`config.mk`:
```
export PLATFORM = ihp-sg13g2
export DESIGN_NAME = cc_deserializer
export DESIGN_NICKNAME = d
export VERILOG_FILES = /design/src/rtl/cc_pkg.sv /design/src/rtl/cc_deserializer.sv
export SDC_FILE = /design/constraint.sdc
export NUM_CORES = 1
export LEC_CHECK = 0
export BUFFER_PORTS_ARGS = -buffer_cell sg13g2_buf_4
export CAP_MARGIN = 20
export CORE_MARGIN = 25
export CORE_UTILIZATION = 24
export CTS_CLUSTER_DIAMETER = 40
export DETAILED_ROUTE_END_ITERATION = 10
export PLACE_DENSITY = 0.42
export REMOVE_ABC_BUFFERS = 1
export SETUP_SLACK_MARGIN = 0.2
export SLEW_MARGIN = 20
export SYNTH_ARGS = -nofsm -noshare
export SYNTH_HDL_FRONTEND = slang
export SYNTH_SLANG_ARGS = --single-unit
```
`constraint.sdc`:
```
create_clock -name clk -period 1.3 [get_ports clk]
set_clock_uncertainty 0.05 [all_clocks]
set_input_delay 0.065 -clock clk [delete_from_list [all_inputs] [get_ports clk]]
set_output_delay 0.065 -clock clk [all_outputs]
set_load 0.1 [all_outputs]
```
`src/rtl/cc_pkg.sv`:
```
// Shared types and constants for the cache-line refill path.
package cc_pkg;

    localparam int unsigned CC_BEAT_W = 64;
    localparam int unsigned CC_BEATS  = 8;
    localparam int unsigned CC_LINE_W = 512;
    localparam int unsigned CC_FIFO_W = 518;
    localparam int unsigned CC_IDX_W  = 3;

    typedef enum logic [1:0] {DS_IDLE, DS_FILL, DS_PUSH} cc_deser_state_t;

    // Word 0 occupies the most significant 64 bits of the line.
    function automatic int unsigned cc_word_lsb(input logic [CC_IDX_W-1:0] w);
        return CC_LINE_W - CC_BEAT_W - (CC_BEAT_W * 32'(w));
    endfunction

endpackage

```
`src/rtl/cc_deserializer.sv`:
```
// Assembles 8 critical-word-first read beats into one 512-bit line and pushes it to the refill FIFO.
// Optional macro CC_DESER_CW_BYPASS_EN forwards the critical word on the beat-0 handshake.
module cc_deserializer
    import cc_pkg::*;
(
    input  logic                 clk,
    input  logic                 rst_n,
    input  logic                 start_i,
    input  logic [CC_IDX_W-1:0]  offset_i,
    output logic                 busy_o,
    input  logic [CC_BEAT_W-1:0] rdata_i,
    input  logic                 rlast_i,
    input  logic                 rvalid_i,
    output logic                 rready_o,
    input  logic                 fifo_full_i,
    output logic                 fifo_wren_o,
    output logic [CC_FIFO_W-1:0] fifo_wdata_o,
    output logic                 err_o,
    output logic                 cw_valid_o,
    output logic [CC_BEAT_W-1:0] cw_data_o
);

    cc_deser_state_t       state_q, state_d;
    logic [CC_IDX_W-1:0]   cnt_q, cnt_d;
    logic [CC_IDX_W-1:0]   off_q, off_d;
    logic [CC_BEAT_W-1:0]  words_q [CC_BEATS];
    logic [CC_LINE_W-1:0]  line;
    logic [CC_BEATS-1:0]   word_we;
    logic [CC_IDX_W-1:0]   word_idx;
    logic                  beat_hs;
    logic                  last_cnt;

    assign beat_hs  = (state_q == DS_FILL) && rvalid_i;
    assign last_cnt = (cnt_q == 3'd7);
    // Critical-word-first wrap relies on natural 3-bit overflow.
    assign word_idx = off_q + cnt_q;

    // State, beat counter and offset registers
    always_ff @(posedge clk or negedge rst_n) begin
        if (!rst_n) begin
            state_q <= DS_IDLE;
            cnt_q   <= '0;
            off_q   <= '0;
        end else begin
            state_q <= state_d;
            cnt_q   <= cnt_d;
            off_q   <= off_d;
        end
    end

    // Next-state and handshake decode
    always_comb begin
        state_d     = state_q;
        cnt_d       = cnt_q;
        off_d       = off_q;
        rready_o    = 1'b0;
        fifo_wren_o = 1'b0;
        err_o       = 1'b0;
        case (state_q)
            DS_IDLE: begin
                if (start_i) begin
                    state_d = DS_FILL;
                    off_d   = offset_i;
                    cnt_d   = '0;
                end
            end
            DS_FILL: begin
                rready_o = 1'b1;
                if (beat_hs) begin
                    cnt_d = cnt_q + 3'd1;
                    if (rlast_i || last_cnt) begin
                        state_d = DS_PUSH;
                        err_o   = (rlast_i != last_cnt);
                    end
                end
            end
            DS_PUSH: begin
                if (!fifo_full_i) begin
                    fifo_wren_o = 1'b1;
                    state_d     = DS_IDLE;
                end
            end
            default: state_d = DS_IDLE;
        endcase
    end

    always_comb begin
        word_we = '0;
        for (int j = 0; j < int'(CC_BEATS); j++) begin
            word_we[j] = beat_hs && (word_idx == 3'(j));
        end
    end

    // Line storage; words not written by a short burst keep their old contents
    always_ff @(posedge clk or negedge rst_n) begin
        if (!rst_n) begin
            for (int j = 0; j < int'(CC_BEATS); j++) begin
                words_q[j] <= '0;
            end
        end else begin
            for (int j = 0; j < int'(CC_BEATS); j++) begin
                if (word_we[j]) begin
                    words_q[j] <= rdata_i;
                end
            end
        end
    end

    always_comb begin
        line = '0;
        for (int j = 0; j < int'(CC_BEATS); j++) begin
            line[cc_word_lsb(3'(j)) +: CC_BEAT_W] = words_q[j];
        end
    end

    assign busy_o       = (state_q != DS_IDLE);
    assign fifo_wdata_o = {off_q, 3'b000, line};

`ifdef CC_DESER_CW_BYPASS_EN
    assign cw_valid_o = beat_hs && (cnt_q == 3'd0);
    assign cw_data_o  = cw_valid_o ? rdata_i : '0;
`else
    assign cw_valid_o = 1'b0;
    assign cw_data_o  = '0;
`endif

endmodule

```
Word-level counts from Yosys, hierarchy flattened
Index checks and enable logic that the tools add are counted.
Operators by class
  add/subtract/negate cells: 2
  equal/unequal tests: 15
  mux-type cells: 14
  reduce and logical (&&, ||, !) cells: 17
Operators by type and width (number)
  3-bit == test, second input constant: 5
  1-bit logical AND: 9
  2-bit 2-to-1 mux: 4
  3-bit by 2-bit == test with 1-bit output, second input constant: 2
  1-bit 2-to-1 mux: 6
  3-bit 2-to-1 mux: 2
  2-bit != test, second input constant: 3
  2-bit case mux with 3 select lines: 1
  3-bit case mux with 2 select lines: 1
  4-bit AND reduction: 1
  2-bit nonzero test: 2
  3-bit by 1-bit adder with 3-bit output, second input constant: 1
  3-bit adder: 1
  3-bit by 1-bit == test with 1-bit output, second input constant: 1
  3-bit logical NOT: 1
  3-bit AND reduction: 1
  2-bit by 1-bit == test with 1-bit output, second input constant: 1
  2-bit == test, second input constant: 1
  2-bit logical NOT: 1
  2-bit by 1-bit != test with 1-bit output, second input constant: 1
  2-bit AND reduction: 1
  1-bit logical OR: 1
  1-bit != test: 1
Storage, ports and cells
  register bits: 520
  bits of input ports: 73
  output and inout port bits: 587
  word-level logic and storage cells: 59

Logic depth before layout (Yosys ltp)
Gate-level depths: netlist of the first run.
  depth in word-level cells: 5
  mapped depth: 8
  depth with buffers taken out: 5

Least setup slack after synthesis of the first run
Ideal clock, no wire load.
  path type: flip-flop to flip-flop
  start: reg off_q[0]
  end: reg words_q (netlist bit fifo_wdata_o[100])
  setup time: 0.127 ns
  data arrival time: 1.408 ns
  data required time: 1.123 ns
  slack: -0.285 ns
  cell stages (with the launch flop): 8
  path buffers: 2
  clock period less this slack: 1.585 ns
  path through: dfrbpq_1 and3_1 o21ai_1 xor2_1 nor2_1 buf_8 buf_8 mux2_2
On the way
  cells in the longest elaborated chain, start to end: 3
Ends and longest elaborated chain
  start, declared: RTL line cc_deserializer.sv:25  | logic [CC_IDX_W-1:0] off_q, off_d;
  start signal, assigned: RTL line cc_deserializer.sv:43  | off_q <= '0;
  start signal, assigned: RTL line cc_deserializer.sv:47  | off_q <= off_d;
  3-bit adder: RTL line cc_deserializer.sv:36  | assign word_idx = off_q + cnt_q;
  3-bit == test: RTL line cc_deserializer.sv:90  | word_we[j] = beat_hs && (word_idx == 3'(j));
  1-bit logical AND: RTL line cc_deserializer.sv:90
  end signal, assigned by index: RTL line cc_deserializer.sv:103  | words_q[j] <= rdata_i;
  end, declared: RTL line cc_deserializer.sv:26  | logic [CC_BEAT_W-1:0] words_q [CC_BEATS];
No other way between the ends.
A chain may end at the register's enable or synchronous reset.

Worst setup path after layout of the first run
  start: reg off_q[1]
  end: reg words_q (netlist bit fifo_wdata_o[299])
On the way
  cells in the longest elaborated chain, start to end: 3
Ends and longest elaborated chain (RTL line)
  3-bit adder: cc_deserializer.sv:36
  3-bit by 2-bit == test with 1-bit output: cc_deserializer.sv:90
  1-bit logical AND: cc_deserializer.sv:90
No other way between the ends.

==> reports/results.tsv, run 1 <==
stage	metric	value	unit
drt	via count	13250	
drt	Antenna Violating Nets Remaining	0	
power	internal power of the cells	70.49	mW
layout	share of cells above drive strength 1	0.4931	
logic_synthesis	multiplexer area fraction after synthesis	0.2482	
critical_path	CP Data Required Time	1.52	ns
layout	Final nets	2394	
drt	DRC Markers	0	
drt	DRT Metal2 WL	57690	um
timing	setup violators final	515	
logic_synthesis	Avg Inst Size Synth	30.04	um2
run	max capacitance violation total	0	
placed_design	placed cell count	1991	
clock_tree	CTS Buffer Depth	4	
timing	max-fanout violation count	1	
drt	Metal3 WL	55050	um
drt	Metal4 WL	255	um
drt	total wire length	113000	um
floorplanning	Tapcells	0	
floorplanning	Die Wd	450.9	um
clock_tree	later-pin clock latency in the skew report	0.39	ns
logic_synthesis	top-count cell post-synth	dfrbpq_1	
clock_tree	Worst-path clk slew	0.02	ns
critical_path	CP Class	reg -> reg	
power	Clock power frac	0.249	
power	part of the power in registers	0.312	
logic_synthesis	commonest cells in the netlist	520 x dfrbpq_1, 387 x mux2_1, 134 x buf_1	
global_routing	first-pass GRT wire length	153900	um
logic_synthesis	largest family of logic cells by synthesized area	multiplexers	
power	Sw Pwr	44.21	mW
logic_synthesis	Synth Flop Type	dfrbpq_1	
logic_synthesis	sequential-to-total area share from yosys stat	0.6604	
clock_tree	H-tree depth	5	
timing	Final Hold Fails	0	
logic_synthesis	biggest area consumer among synthesized cells	dfrbpq_1	
logic_synthesis	Compound-Gate Fraction of Synth Area	0.002632	
logic_synthesis	post-synthesis simple-gate area fraction	0.007808	
drt	DR pass1 iterations	4	
floorplanning	die footprint	0.2033	mm2
logic_synthesis	#FFs+latches synth	520	
layout	Non-Filler Instances	2403	
critical_path	CP startpoint kind	flop	
global_routing	All-Layer GR Usage	0.07071	
timing	period utilization	1.155	
logic_synthesis	Synth cell types	26	
placed_design	HPWL Detailed	88750	um
floorplanning	core footprint	0.1589	mm2
layout	FF+latch area	0.02549	mm2
critical_path	Worst Path Arrival	1.72	ns
power	Logic pwr share	0.439	
placed_design	I/O Buffers	591	
layout	# diodes	0	
run_status	failing checks	fanout limit, setup timing	
timing	Slew Limit Fails	0	
floorplanning	row count	105	
critical_path	Setup crit end kind	flop	
power	PwrDens	1833	mW/mm2
logic_synthesis	Syn Std Cell Area	0.03858	mm2
timing	max_slew headroom	0.8919	
run_status	status	finished with violations	
logic_synthesis	synth top area cells	dfrbpq_1 66%, mux2_1 18%, mux2_2 6.6%	
layout	# fillers	9157	
logic_synthesis	post-synth top area share	0.6604	
critical_path	CP Max Fanout	6	
logic_synthesis	xor/xnor cell area share of the yosys netlist	0.002634	
power	switching share of power	0.3854	
drt	Initial DRC Count	441	
drt	drt wl/cell	47.02	um
clock_tree	number of CTS-inserted buffers	175	
logic_synthesis	Ys Warns	1	
drt	Avg Vias per Cell	5.514	
timing	Final Critical Period	1.501	ns
timing	Setup TNS	-57.33	ns
timing	RSZ-0062 raised after global routing	true	
timing	Slew @ Worst Pin	0.2711	ns
power	Pleak	6830	nW
logic_synthesis	Post-Synthesis Cells	1284	
global_routing	initial antenna violation count	0	
layout	multi-input logic area	0.01011	mm2
layout	Area Overhead vs Synth	62.21	%
global_routing	GRT overflow	0	
clock_tree	CTS tree	done	
clock_tree	root buffer cell	buf_16	
power	worst vdd ir	0.04471	V
worst_hold_path	path type of the worst min-delay path	in -> reg	
floorplanning	I/O pin count	660	
floorplanning	starting density of the core	0.2428	
floorplanning	Die Y	450.9	um
global_routing	vias in the first global route	15390	
placed_design	Placer Congestion	0.5971	
global_routing	largest net degree at the start of global routing	17	
timing	final setup margin	-0.2010	ns
clock_tree	clock sink count	520	
timing	Max Fclk	666.2	MHz
routing by layer:
layer   vias to the layer above  share of wire  global-route usage
Metal5                        -              0                   0
Metal4                        0         0.0023                   0
Metal3                       42           0.49              0.1250
Metal2                     6283           0.51              0.1606
Metal1                     6926              -                   -
repair_timing:
action                                  in CTS  in global routing
cloned                                       0                  0
gates resized for setup                    181                 66
endpoints found under the setup margin     520                522
pin swaps                                   10                  9
hold buffers                                72                  1
hold endpoints to repair                   530                  8
setup buffers                               48                 32
path summary, 6_finish.rpt:
path / startpoint / endpoint / slack, ns / depth (start not counted)
max: off_q[1] / fifo_wdata_o[299] / -0.20 / 9
min: rvalid_i / cnt_q[1] / 0.11 / 6
max reg2reg: off_q[1] / fifo_wdata_o[299] / -0.20 / 9
min reg2reg: fifo_wdata_o[429] / fifo_wdata_o[429] / 0.26 / 1
max in group asynchronous: rst_n / fifo_wdata_o[438] / 0.36 / 5
min in group asynchronous: rst_n / fifo_wdata_o[185] / 0.27 / 2
kinds of logic (layout without fill, tap and decap cells):
| family | after synthesis | count (layout) |
|---|---|---|
| flops | 520 | 520 |
| mux | 515 | 515 |
| buf+inv | 198 | 1250 |
| simple gates | 33 | 33 |
| compound gates | 10 | 10 |
| xor+xnor | 7 | 7 |
| other cells | 1 | 68 |
cells in the final DEF, fill, tap and decap left out, types with 12 or more instances in the layout:
cell type      Yosys  final
buf_1            134    119
dfrbpq_1         520    512
mux2_2           128    128
tielo              1     68
buf_4              1    585
inv_1              5     21
inv_4              0     12
inv_2              0     38
buf_8             29     73
buf_2              0     34
dlygate4sd3_1      0     73
mux2_1           387    387
buf_16            29    295
metrics by stage:
step,instance area (um2),total power [mW],setup WS [ns],utilization,hold WS [ns]
finish,62570,114.7,-0.2010,0.3938,0.1139
floorplan,36080,68.51,-2.227,-,0.1120
global route,62570,118.2,-0.3179,0.3938,0.04547
detailed placement,48410,83.87,-0.2519,0.3047,0.1980
global placement,48410,83.88,-0.2667,0.3047,0.2014
CTS,61300,114.8,-0.2123,0.3858,-0.1962
state kept, by name, indices dropped and copies added (netlist names):
name	count
cnt_q	3
state_q	2
off_q	3
fifo_wdata_o	512
layout make-up:
class / count / area share
Clock buffer: 193 / 0.1354
Timing Repair Buffer: 986 / 0.2795
Multi-Input combinational cell: 565 / 0.1616
Inverter: 5 / 0.0004639
Tie cell: 68 / 0.007887
Sequential cell: 520 / 0.4073
Clock inverter: 66 / 0.007858
power by group through the flow:
stage	registers [mW]	clock network [mW]	logic, mW
after floorplan	60.2	0	8.28
final	35.8	28.6	50.3
after global routing	36.6	29.7	51.9
after CTS	36.0	28.8	50.0
after detailed placement	36.0	0	47.9
after global placement	36.0	0	47.9
worst max-delay path: stages (launching register included):
cell and delay, ns:
dfrbpq_2 0.19, and3_1 0.09, o21ai_1 0.17, xor2_1 0.19, buf_1 0.10, and2_2 0.18, buf_16 0.12, buf_2 0.09
buf_16 0.07, mux2_1 0.14
Power figures use the tool's default switching activity.
==> run 2: changes to the inputs <==
Settings changed: CTS_CLUSTER_DIAMETER 40 to 100, SKIP_LAST_GASP set to 1.
==> run 2 against run 1 <==
  * Setup slack better by 0.044 ns
  * Largest power group unchanged
  * Clock-buffer cell count decreased by 91
  * Largest cell class unchanged
  * Fmax grew 3.1%
  * The run ends with hold timing, fanout limit, setup timing unresolved
  * Highest routed layer unchanged
  * Sequential power about the same
==> reports/results.tsv, run 2 (synthesis results as in run 1) <==
stage	metric	value	unit
layout	Final nets	2282	
placed_design	HPWL Detailed	88750	um
power	part of the power in registers	0.352	
run_status	failing checks	hold timing, fanout limit, setup timing	
floorplanning	Die Y	450.9	um
placed_design	placed cell area	0.04841	mm2
critical_path	Setup crit end kind	flop	
critical_path	Worst Path Arrival	1.62	ns
floorplanning	die footprint	0.2033	mm2
timing	RSZ-0062 raised after global routing	true	
critical_path	CP startpoint kind	flop	
global_routing	GRT overflow	0	
timing	Slew @ Worst Pin	0.2554	ns
critical_path	CP Data Required Time	1.46	ns
layout	FF+latch area	0.02549	mm2
layout	# fillers	9516	
timing	Setup TNS	-47.24	ns
run_status	status	finished with violations	
critical_path	Reg2Reg Setup Slack	-0.16	ns
power	Pleak	7038	nW
timing	Final Critical Period	1.457	ns
drt	DR pass1 iterations	4	
critical_path	delay-heaviest family, CP	buffers and inverters	
clock_tree	Worst-path clk slew	0.02	ns
layout	final core utilization	0.3573	
layout	# diodes	0	
layout	Largest register FFs	512	
timing	max-fanout violation count	1	
power	Clock power frac	0.163	
power	Sw Pwr	41.79	mW
power	switching share of power	0.4115	
placed_design	I/O Buffers	591	
critical_path	Max stage delay on crit path	0.19	ns
drt	drt wl/cell	49.81	um
critical_path	critical path's slowest cell	dfrbpq_2	
power	Logic pwr share	0.485	
timing	Max Fclk	686.5	MHz
timing	Final Hold Fails	8	
global_routing	initial antenna violation count	0	
clock_tree	clock sink count	520	
layout	highest-count cells in the layout ignoring fill and taps	591 x buf_4, 514 x dfrbpq_1, 387 x mux2_1	
clock_tree	CTS Buffer Depth	3	
timing	max_slew headroom	0.8981	
layout	Area Overhead vs Synth	47.18	%
floorplanning	starting density of the core	0.2428	
critical_path	CP Max Fanout	4	
global_routing	All-Layer GR Usage	0.06918	
run	max capacitance violation total	0	
drt	Avg Vias per Cell	5.710	
timing	worst hold slack	-0.08243	ns
layout	share of cells above drive strength 1	0.4566	
drt	Initial DRC Count	460	
clock_tree	later-pin clock latency in the skew report	0.34	ns
critical_path	CP Class	reg -> reg	
timing	period utilization	1.120	
power	PwrDens	1788	mW/mm2
floorplanning	I/O pin count	660	
worst_hold_path	path type of the worst min-delay path	in -> reg	
placed_design	Placer Congestion	0.5971	
clock_tree	H-tree depth	4	
floorplanning	Die Wd	450.9	um
drt	DRC Markers	0	
layout	multi-input logic area	0.01011	mm2
global_routing	first-pass GRT wire length	150000	um
clock_tree	number of CTS-inserted buffers	85	
global_routing	vias in the first global route	14790	
drt	via count	12710	
power	worst vdd ir	0.06443	V
timing	Slew Limit Fails	0	
drt	total wire length	110800	um
clock_tree	CTS tree	done	
floorplanning	core footprint	0.1589	mm2
timing	final setup margin	-0.1566	ns
floorplanning	Tapcells	0	
layout	final std cell area, no fill	0.05678	mm2
critical_path	CP most frequent cell	buf_8	
clock_tree	CTS Hold Bufs	71	
drt	Antenna Violating Nets Remaining	0	
layout	commonest non-fill, non-tap cell in the layout	buf_4	
timing	setup violators final	507	
global_routing	largest net degree at the start of global routing	17	
critical_path	Buf/Inv on CP	6	
floorplanning	row count	105	
power	internal power of the cells	59.75	mW
critical_path	Critical Path, Cell by Cell	and3_1 > o21ai_1 > buf_1 > xnor2_1 > buf_2 > nor2_2 > buf_8 > buf_1 > buf_8 > buf_8 > mux2_1	
clock_tree	root buffer cell	buf_16	
==> run 2: changes by cell type in the layout (fill, tap and decap cells not counted) <==
cell	change
buf_1	+7
buf_16	-113
buf_2	+2
buf_4	+6
buf_8	-13
dfrbpq_1	+2
dfrbpq_2	-2
dlygate4sd3_1	-2
inv_1	-17
inv_2	-37
inv_4	-11
nor2_1	+1
nor2_2	-1
==> run 2: path summary, 6_finish.rpt <==
path | start | end | cells past startpoint
min reg2reg | fifo_wdata_o[484] | fifo_wdata_o[484] | 1
min in group asynchronous | rst_n | fifo_wdata_o[185] | 2
max | cnt_q[0] | fifo_wdata_o[375] | 11
max reg2reg | cnt_q[0] | fifo_wdata_o[375] | 11
min | rdata_i[57] | fifo_wdata_o[505] | 2
max in group asynchronous | rst_n | fifo_wdata_o[299] | 5
==> run 2: area by class of cell <==
type                            count  share of cell area
Sequential cell                   520              0.4489
Timing Repair Buffer              964              0.2834
Tie cell                           68            0.008692
Clock inverter                      1           0.0001917
Inverter                            5           0.0005113
Multi-Input combinational cell    565              0.1780
Clock buffer                      102             0.08034
==> run 2: repair_timing <==
action | CTS | global route
endpoints found under the hold margin | 521 | 8
pin swaps | 10 | 6
gates cloned | 0 | 0
endpoints found under the setup margin | 517 | 521
setup buffers | 31 | 29
resized for setup | 119 | 55
==> run 2: power by group through the flow <==
stage                     logic [mW]  clock network, mW  registers, mW
final                           49.2               16.5           35.8
after global routing            50.8               17.4           36.5
after CTS                       49.1               16.7           35.9
after detailed placement        47.9                  0           36.0
after global placement          47.9                  0           36.0
after floorplan                 8.28                  0           60.2
==> run 2: metrics by stage <==
| stage | hold WS, ns | std cells | power (mW) | worst slack, ns |
|---|---|---|---|---|
| detailed placement | 0.1980 | 1991 | 83.87 | -0.2519 |
| floorplan | 0.1120 | 1158 | 68.51 | -2.227 |
| global route | -0.1767 | 2225 | 104.7 | -0.3100 |
| global placement | 0.2014 | 1991 | 83.88 | -0.2667 |
| finish | -0.08243 | 2225 | 101.5 | -0.1566 |
| CTS | -0.1697 | 2196 | 101.8 | -0.1790 |
==> run 2: layer usage <==
metal | track usage | share of wire | wire (um) | vias up
Metal3 | 0.1238 | 0.49 | 54450 | 40
Metal1 | - | - | - | 6584
Metal2 | 0.1554 | 0.51 | 56130 | 6081
Metal4 | 0 | 0.0023 | 258 | 0
Metal5 | 0 | 0 | 0 | -
==> run 2: worst reg2reg max path: cells and delay by family (launching register included) <==
family,cells,stage delay (ns)
DFF,1,0.19
muxes,1,0.15
xor gates and xnor gates,1,0.09
and+or+nand+nor,2,0.25
AOI/OAI and AO/OA,1,0.09
buffers and inverters,6,0.53
==> run 3: changes to the inputs <==
Settings changed: CAP_MARGIN 20 to 25, CORE_UTILIZATION 24 to 47, PLACE_DENSITY 0.42 to 0.75.
==> run 3 against run 2 <==
  * The run ends with fanout limit, setup timing unresolved
  * Wire length is 7.7% lower
  * Combinational power hardly changed
  * Sequential share of layout area is 0.40 points higher
  * Highest routed layer is now Metal5
  * Via count is 5.8% higher
==> reports/results.tsv, run 3 (synthesis results as in run 1) <==
stage	metric	value	unit
critical_path	R2R cell count	9	
power	Pleak	2284	nW
floorplanning	Die Wd	336.5	um
clock_tree	H-tree depth	4	
power	overall power	101.0	mW
global_routing	GRT overflow	0	
clock_tree	root buffer cell	buf_16	
run	max capacitance violation total	0	
placed_design	dpl ws	-0.3656	ns
floorplanning	core footprint	0.08097	mm2
timing	period utilization	1.124	
drt	total wire length	102300	um
critical_path	Setup crit end kind	flop	
critical_path	Worst Path Arrival	1.62	ns
global_routing	first-pass GRT wire length	142300	um
power	internal power of the cells	59.16	mW
critical_path	FF-to-FF End	fifo_wdata_o[376]	
placed_design	I/O Buffers	591	
drt	via count	13450	
global_routing	vias in the first global route	14930	
drt	DR pass1 iterations	4	
power	Logic pwr share	0.488	
layout	share of cells above drive strength 1	0.4671	
placed_design	placed cell count	1986	
drt	Metal3 WL	48320	um
floorplanning	Die Y	336.5	um
clock_tree	clock sink count	520	
critical_path	CP Class	reg -> reg	
floorplanning	die footprint	0.1132	mm2
placed_design	Placer Congestion	0.6392	
power	Clock power frac	0.157	
worst_hold_path	hold path start	rvalid_i	
clock_tree	Worst-path clk slew	0.03	ns
worst_hold_path	WHS Path Cells	5	
clock_tree	number of CTS-inserted buffers	82	
global_routing	All-Layer GR Usage	0.1149	
layout	highest-count cells in the layout ignoring fill and taps	594 x buf_4, 515 x dfrbpq_1, 387 x mux2_1	
worst_hold_path	path type of the worst min-delay path	in -> reg	
critical_path	CP startpoint kind	flop	
timing	Slew Limit Fails	0	
placed_design	HPWL Detailed	76760	um
timing	Setup TNS	-39.70	ns
power	PwrDens	1794	mW/mm2
placed_design	placed cell area	0.04800	mm2
drt	Avg Vias per Cell	6.139	
critical_path	Reg2Reg Setup Slack	-0.16	ns
timing	Final Critical Period	1.462	ns
drt	Antenna Violating Nets Remaining	0	
power	Sw Pwr	41.79	mW
critical_path	CP startpoint	cnt_q[0]	
power	part of the power in registers	0.355	
critical_path	CP Data Required Time	1.45	ns
timing	RSZ-0062 raised after global routing	true	
timing	setup violators final	499	
global_routing	largest net degree at the start of global routing	17	
worst_hold_path	hold endpoint	cnt_q[0]	
run_status	failing checks	fanout limit, setup timing	
layout	# diodes	0	
timing	max_slew headroom	0.8972	
power	switching share of power	0.4140	
floorplanning	I/O pin count	660	
drt	Metal4 WL	1285	um
timing	final setup margin	-0.1618	ns
critical_path	RR Startpoint	cnt_q[0]	
global_routing	initial antenna violation count	0	
layout	final core utilization	0.6950	
layout	# fillers	2997	
critical_path	CP Max Fanout	8	
timing	Final Hold Fails	0	
drt	DRT Metal2 WL	52650	um
layout	final std cell area, no fill	0.05627	mm2
clock_tree	CTS tree	done	
floorplanning	Tapcells	0	
drt	Initial DRC Count	861	
floorplanning	starting density of the core	0.4764	
layout	Final nets	2250	
layout	Area Overhead vs Synth	45.88	%
timing	Slew @ Worst Pin	0.2579	ns
timing	Max Fclk	684.1	MHz
layout	Largest register FFs	512	
layout	Non-Filler Instances	2190	
clock_tree	CTS Buffer Depth	3	
clock_tree	later-pin clock latency in the skew report	0.32	ns
drt	drt wl/cell	46.70	um
drt	uppermost routed layer	Metal5	
drt	DRC Markers	0	
floorplanning	row count	75	
power	worst vdd ir	0.02085	V
timing	worst hold slack	0.08615	ns
run_status	status	finished with violations	
timing	max-fanout violation count	1	
layout	commonest non-fill, non-tap cell in the layout	buf_4	
[run 3: changes by cell type in the layout (fill, tap and decap cells not counted), sizes merged]
cell / previous run / this run
buf: 995 / 960
dlygate4sd3: 71 / 72
inv: 6 / 5
[run 3: final cells by class]
type	instances	area (um2)	share of cell area
Clock buffer	97	4400	0.07819
Multi-Input combinational cell	565	10120	0.1798
Tie cell	68	493.5	0.008770
Sequential cell	520	25480	0.4528
Inverter	5	29.03	0.0005159
Timing Repair Buffer	935	15750	0.2799
[run 3: worst max-delay path: stages, from the launching register on]
cell,delay (ns)
dfrbpq_2,0.20
and3_1,0.13
o21ai_1,0.09
xnor2_1,0.17
buf_1,0.11
nor2_2,0.13
buf_16,0.14
buf_16,0.08
buf_16,0.07
mux2_1,0.16
[run 3: power by group through the flow]
stage	clock [mW]	combinational (mW)	sequential [mW]
3_5_place_dp	0	47.2	35.7
4_1_cts	15.8	48.9	35.7
2_1_floorplan	0	8.28	60.2
3_3_place_gp	0	46.9	35.6
5_1_grt	16.4	50.4	36.4
6_report	15.8	49.3	35.8
[run 3: worst max-delay path by stage]
stage / end / depth (start not counted) / slack, ns
global placement: fifo_wdata_o[303] / 6 / -0.13
detailed placement: fifo_wdata_o[106] / 9 / -0.37
CTS: fifo_wdata_o[364] / 9 / -0.12
floorplan: fifo_wdata_o[100] / 5 / -2.23
finish: fifo_wdata_o[376] / 9 / -0.16
global route: fifo_wdata_o[376] / 9 / -0.23
[run 3: metal layers]
layer | global-route usage | up-vias
Metal1 | - | 6536
Metal2 | 0.2724 | 6737
Metal5 | 0 | -
Metal4 | 0.0009422 | 2
Metal3 | 0.1937 | 170
[run 3: what timing repair did]
action,in CTS,in global routing
resized for setup,147,49
endpoints found under the hold margin,519,8
hold buffers,71,1
endpoints found under the setup margin,516,552
setup buffers,30,5
pin swaps,10,8
